## src/rtl/axi4_slave_read_addr_queue.sv

```systemverilog
// rtl/axi4_slave_read_addr_queue.sv - AXI4 slave AR channel request queue with burst validation
// Optional feature macro: AXI_AR_4K_CHECK_EN (flags INCR bursts that cross a 4 KB boundary).
module axi4_slave_read_addr_queue #(
  parameter int DATA_WIDTH = 32,
  parameter int ADDR_WIDTH = 32,
  parameter int ID_WIDTH   = 4,
  parameter int FIFO_DEPTH = 2
) (
  input  logic                        clk,
  input  logic                        rst,
  input  logic                        arvalid,
  output logic                        arready,
  input  logic [ADDR_WIDTH-1:0]       araddr,
  input  logic [ID_WIDTH-1:0]         arid,
  input  logic [7:0]                  arlen,
  input  logic [2:0]                  arsize,
  input  logic [1:0]                  arburst,
  output logic                        req_valid,
  input  logic                        req_ready,
  output logic [ADDR_WIDTH-1:0]       latched_araddr,
  output logic [ID_WIDTH-1:0]         latched_arid,
  output logic [7:0]                  latched_arlen,
  output logic [2:0]                  latched_arsize,
  output logic [1:0]                  latched_arburst,
  output logic                        req_err,
  output logic [$clog2(FIFO_DEPTH):0] occupancy
);

  localparam int PW = $clog2(FIFO_DEPTH);
  localparam int CW = PW + 1;
  localparam int SIZE_MAX = $clog2(DATA_WIDTH / 8);

  localparam logic [CW-1:0] FULL_CNT = CW'(FIFO_DEPTH);
  localparam logic [CW-1:0] CNT_ONE  = CW'(1);
  localparam logic [PW-1:0] PTR_ONE  = PW'(1);
  localparam logic [2:0]    SIZE_LIM = 3'(SIZE_MAX);

  localparam logic [1:0] BURST_INCR = 2'b01;
  localparam logic [1:0] BURST_WRAP = 2'b10;
  localparam logic [1:0] BURST_RSVD = 2'b11;

  // Entry storage, one array per field
  logic [ADDR_WIDTH-1:0] addr_q  [FIFO_DEPTH];
  logic [ID_WIDTH-1:0]   id_q    [FIFO_DEPTH];
  logic [7:0]            len_q   [FIFO_DEPTH];
  logic [2:0]            size_q  [FIFO_DEPTH];
  logic [1:0]            burst_q [FIFO_DEPTH];
  logic                  err_q   [FIFO_DEPTH];

  logic [PW-1:0] wr_ptr_q, wr_ptr_d;
  logic [PW-1:0] rd_ptr_q, rd_ptr_d;
  logic [CW-1:0] count_q, count_d;

  logic          push;
  logic          pop;
  logic          in_err;
  logic          size_err;
  logic          burst_err;
  logic          wrap_err;
  logic          cross_err;
  logic [PW-1:0] head_idx;

  // Handshake qualifiers; arready looks only at registered state, never at arvalid
  always_comb begin
    arready   = (count_q != FULL_CNT) && !rst;
    req_valid = (count_q != '0) && !rst;
    push      = arvalid && arready;
    pop       = req_valid && req_ready;
  end

  // Validation of the incoming AR attributes, evaluated once at push time
  always_comb begin
    size_err  = (arsize > SIZE_LIM);
    burst_err = (arburst == BURST_RSVD);
    wrap_err  = (arburst == BURST_WRAP) &&
                !((arlen == 8'd1) || (arlen == 8'd3) || (arlen == 8'd7) || (arlen == 8'd15));
`ifdef AXI_AR_4K_CHECK_EN
    // 21 bits hold 4095 + 256*128 without overflow
    cross_err = (arburst == BURST_INCR) &&
                (({9'd0, araddr[11:0]} + ((21'(arlen) + 21'd1) << arsize)) > 21'd4096);
`else
    cross_err = 1'b0;
`endif
    in_err = size_err || burst_err || wrap_err || cross_err;
  end

  // Next-state for pointers and count
  always_comb begin
    wr_ptr_d = wr_ptr_q;
    rd_ptr_d = rd_ptr_q;
    count_d  = count_q;
    if (push) begin
      wr_ptr_d = wr_ptr_q + PTR_ONE;
    end
    if (pop) begin
      rd_ptr_d = rd_ptr_q + PTR_ONE;
    end
    case ({push, pop})
      2'b10:   count_d = count_q + CNT_ONE;
      2'b01:   count_d = count_q - CNT_ONE;
      default: count_d = count_q;
    endcase
  end

  // Pointer, count and storage registers; reset wipes every entry
  always_ff @(posedge clk) begin
    if (rst) begin
      wr_ptr_q <= '0;
      rd_ptr_q <= '0;
      count_q  <= '0;
      for (int i = 0; i < FIFO_DEPTH; i++) begin
        addr_q[i]  <= '0;
        id_q[i]    <= '0;
        len_q[i]   <= '0;
        size_q[i]  <= '0;
        burst_q[i] <= '0;
        err_q[i]   <= 1'b0;
      end
    end else begin
      wr_ptr_q <= wr_ptr_d;
      rd_ptr_q <= rd_ptr_d;
      count_q  <= count_d;
      if (push) begin
        addr_q[wr_ptr_q]  <= araddr;
        id_q[wr_ptr_q]    <= arid;
        len_q[wr_ptr_q]   <= arlen;
        size_q[wr_ptr_q]  <= arsize;
        burst_q[wr_ptr_q] <= arburst;
        err_q[wr_ptr_q]   <= in_err;
      end
    end
  end

  // Head view: the slot behind rd_ptr is the last one read, and nothing
  // writes it while the queue is empty, so it doubles as the hold value
  always_comb begin
    head_idx = (count_q != '0) ? rd_ptr_q : (rd_ptr_q - PTR_ONE);
    if (rst) begin
      latched_araddr  = '0;
      latched_arid    = '0;
      latched_arlen   = '0;
      latched_arsize  = '0;
      latched_arburst = '0;
      req_err         = 1'b0;
      occupancy       = '0;
    end else begin
      latched_araddr  = addr_q[head_idx];
      latched_arid    = id_q[head_idx];
      latched_arlen   = len_q[head_idx];
      latched_arsize  = size_q[head_idx];
      latched_arburst = burst_q[head_idx];
      req_err         = err_q[head_idx];
      occupancy       = count_q;
    end
  end

endmodule

```

## config.mk

```make
export PLATFORM = ihp-sg13g2
export DESIGN_NAME = axi4_slave_read_addr_queue
export DESIGN_NICKNAME = d
export VERILOG_FILES = /design/src/rtl/axi4_slave_read_addr_queue.sv
export SDC_FILE = /design/constraint.sdc
export NUM_CORES = 1
export LEC_CHECK = 0
export ABC_AREA = 1
export BUFFER_PORTS_ARGS = -buffer_cell sg13g2_buf_2
export CORE_UTILIZATION = 60
export DETAILED_ROUTE_END_ITERATION = 6
export PLACE_DENSITY = 0.93
export SLEW_MARGIN = 10
export SYNTH_ARGS = -nofsm -noshare
export SYNTH_HDL_FRONTEND = slang
export SYNTH_SLANG_ARGS = --single-unit
```

## constraint.sdc

```tcl
create_clock -name clk -period 2.5 [get_ports clk]
set_input_delay 0.25 -clock clk [delete_from_list [all_inputs] [get_ports clk]]
set_output_delay 0.25 -clock clk [all_outputs]
set_load 0.01 [all_outputs]
```

==> parameters.txt <==
Parameter                              Value

Routing
  Starting DRC count in detailed routing ... 235
  Antenna violation net count after detailed routing ... 0
  Detail-routed net length per standard cell ... 21.0 µm
  DRT Pass-1 Iters ... 4
  Via-per-instance ratio ... 5.21
  Total routed wirelength ... 17,800 µm
  Via count ... 4,406
  Total DRC errors in the routed layout ... 0

Synthesis
  Post-synth top area share ... 0.562
  Area of the mapped netlist ... 9070 µm²
  Most used flip-flop cell after synthesis ... sg13g2_dfrbpq_1
  List of most frequent post-synthesis cells ... sg13g2_o21ai_1, sg13g2_nand2_1, sg13g2_dfrbpq_1
  Cells after Synth ... 596
  Cell types with the largest area share after synthesis ... sg13g2_dfrbpq_1, sg13g2_o21ai_1, sg13g2_nand2_1
  Distinct cell type count of the synthesized netlist ... 20
  #FFs+latches synth ... 104
  Post-synthesis sequential area ratio ... 0.562
  Ys Warns ... 1
  Cell with the most instances after synthesis ... sg13g2_o21ai_1
  Post-synth top area cell ... sg13g2_dfrbpq_1
  Mapped Avg Cell Area ... 15.2 µm²

Final layout
  Utilization after layout ... 0.753
  Share of post-route cells with drive strength above 1 ... 0.154
  Area growth from synthesis to layout ... 22.9%
  Number of antenna repair diodes ... 0
  Final std cell area, no fill ... 11,100 µm²
  Final std cells w/o fill ... 845
  Filler Cells Inserted ... 694
  Nets ... 892

Power and ir drop
  Switching Power ... 1.15 mW
  Part of the power in registers ... 0.564
  Clock share of power ... 0.195
  Net Sw Frac ... 0.254
  Worst IR Drop VDD ... 10.7 mV
  Pwr Density ... 407 nW/µm²
  Leakage Power ... 282 nW
  Combinational share of power ... 0.241
  P_int ... 3.39 mW

Worst hold path
  Worst hold start ... araddr[25]
  HP Class ... in -> reg
  Count of cells along the worst hold path ... 3

Worst setup path
  Data arrival time of the worst path ... 1.77 ns
  Number of cells traversed by the worst register-to-register path ... 9
  Crit path launch ... count_q[0]$_SDFFE_PP0P_
  Reg-to-reg critical path startpoint ... count_q[0]$_SDFFE_PP0P_
  Max Fanout on Critical Path ... 8
  Endpoint kind of the worst setup timing path ... output pin
  Required time worst endpoint ... 2.25 ns
  Nature of the critical path startpoint ... flop
  Setup Crit Path Kind ... reg -> out

Timing
  Final-report max-slew violation count ... 0
  Relative max-transition margin ... 0.899
  Actual transition at the worst max-transition pin ... 0.253 ns
  Min Clock Period, post-route ... 2.02 ns
  Number of failing hold endpoints at the final stage ... 0
  Final setup violation count ... 0
  Final critical-path share of the clock period ... 0.810
  Final setup slack of the worst path ... 0.475 ns
  Post-Route Setup TNS ... 0 ns
  Achievable frequency ... 0.494 GHz
  Clock skew after layout ... 0.00402 ns
  RSZ-0062 raised after global routing ... false
  Number of max-fanout violations in the final report ... 1

Run status
  Result of the run ... finished, violations left
  Violations in the final reports ... fanout limit

Placement
  Placed cells ... 820
  Post-place instance area ... 10,700 µm²
  Last weighted congestion value of the routability-driven placer ... 0.516
  Pre-CTS setup slack ... 0.854 ns
  Count of input and output buffers ... 106
  DP Wirelength ... 14,300 µm

Clock tree
  Clock transition at the registers of the reported paths ... 0.04 ns
  CTS Hold Buffers Added ... 0
  Root Buffer ... sg13g2_buf_4
  Count of clock tree sinks ... 104
  Total of cells resized after clock tree synthesis ... 0
  H-tree levels ... 4
  Buffer levels on the longest clock path ... 2
  Clock tree from TritonCTS ... done
  Clk Latency, worst-skew pair ... 0.34 ns
  Number of buffers inserted during clock tree synthesis ... 17
  Number of post-CTS setup repair buffers ... 0

Floorplanning
  Effective utilization at floorplan ... 0.612
  TAP cells ... 0
  IO Pins ... 107
  Die span in x ... 158 µm
  Standard cell core area ... 14,800 µm²
  Site Rows ... 32
  Chip height ... 158 µm
  Die Outline Area ... 24,900 µm²

Global route
  Number of antenna violations at the first check in global routing ... 0
  Total gr overflow ... 0
  First-pass GRT wire length ... 28,800 µm
  Via count of the first global-routing pass ... 4,665
  Overall track demand over capacity in global routing ... 0.101
  Pin count of the biggest net entering global routing ... 17

Flow run
  Max-capacitance violation count ... 0
logic make-up (layout without fill, tap and decap cells):
family / count (synthesis) / after routing / share of synthesized area
XOR/XNOR: 2 / 2 / 0.00320
buffers and inverters: 146 / 292 / 0.117
flip-flops: 104 / 104 / 0.562
AND/OR/NAND/NOR: 141 / 141 / 0.115
other: 1 / 104 / 0.000800
AO/OA/AOI/OAI: 202 / 202 / 0.202
critical path: stages, from the launching register on:
cell and delay [ns]:
sg13g2_dfrbpq_1 0.22, sg13g2_nor2_1 0.13, sg13g2_xnor2_1 0.20, sg13g2_buf_1 0.20, sg13g2_buf_2 0.17, sg13g2_buf_1 0.16
sg13g2_o21ai_1 0.11, sg13g2_a21oi_1 0.13, sg13g2_buf_2 0.12
stage by stage:
step,hold WS [ns],total power [mW]
floorplan,0.267,3.23
global placement,0.278,3.62
detailed placement,0.281,3.67
CTS,0.0826,4.56
global route,0.0735,4.76
finish,0.0991,4.54
worst paths after layout:
| check | to | slack [ns] |
|---|---|---|
| worst max-delay path | latched_arlen[6] | 0.48 |
| worst min-delay path | addr_q[1][25]$_SDFFCE_PN0P_ | 0.1 |
| worst max register to register | size_q[0][1]$_SDFFCE_PN0P_ | 0.88 |
| worst min register to register | addr_q[0][30]$_SDFFCE_PN0P_ | 0.29 |
state kept, by name, indices dropped and copies added (netlist names):
name	flops
addr_q	64
len_q	16
id_q	8
size_q	6
burst_q	4
count_q	2
err_q	2
rd_ptr_q	1
wr_ptr_q	1
layout make-up:
type / count / area, µm² / share of cell area
clock buffers: 17 / 392 / 0.0352
clock inverters: 8 / 43.5 / 0.00391
inverters: 107 / 601 / 0.0539
multi-input cells: 345 / 2900 / 0.261
flip-flops and latches: 104 / 5090 / 0.457
tie cells: 104 / 755 / 0.0677
repair buffers: 160 / 1360 / 0.122
cell usage in the layout, fill, tap and decap left out, types with 2 or more instances in the layout:
cell,n
sg13g2_tiehi,104
sg13g2_buf_1,53
sg13g2_nor2b_1,2
sg13g2_buf_2,107
sg13g2_nor3_1,2
sg13g2_a21oi_1,53
sg13g2_nand2_1,119
sg13g2_o21ai_1,149
sg13g2_buf_8,16
sg13g2_dfrbpq_1,104
sg13g2_inv_2,3
sg13g2_nor2_1,14
sg13g2_nand3_1,2
sg13g2_inv_1,111
power groups by stage:
stage	clock, mW	sequential (mW)	combinational (mW)
after global placement	0	2.57	1.05
after detailed placement	0	2.58	1.09
after CTS	0.904	2.56	1.10
after global routing	0.964	2.57	1.23
after floorplan	0	2.56	0.665
final	0.884	2.56	1.10
routing by layer:
layer	routed length, µm	global-route usage	up-vias
Metal5	0	0	-
Metal4	577	0.00368	0
Metal3	7260	0.141	103
Metal2	9930	0.274	1952
Metal1	-	-	2351
No activity file was read; power rests on OpenSTA's default activity.
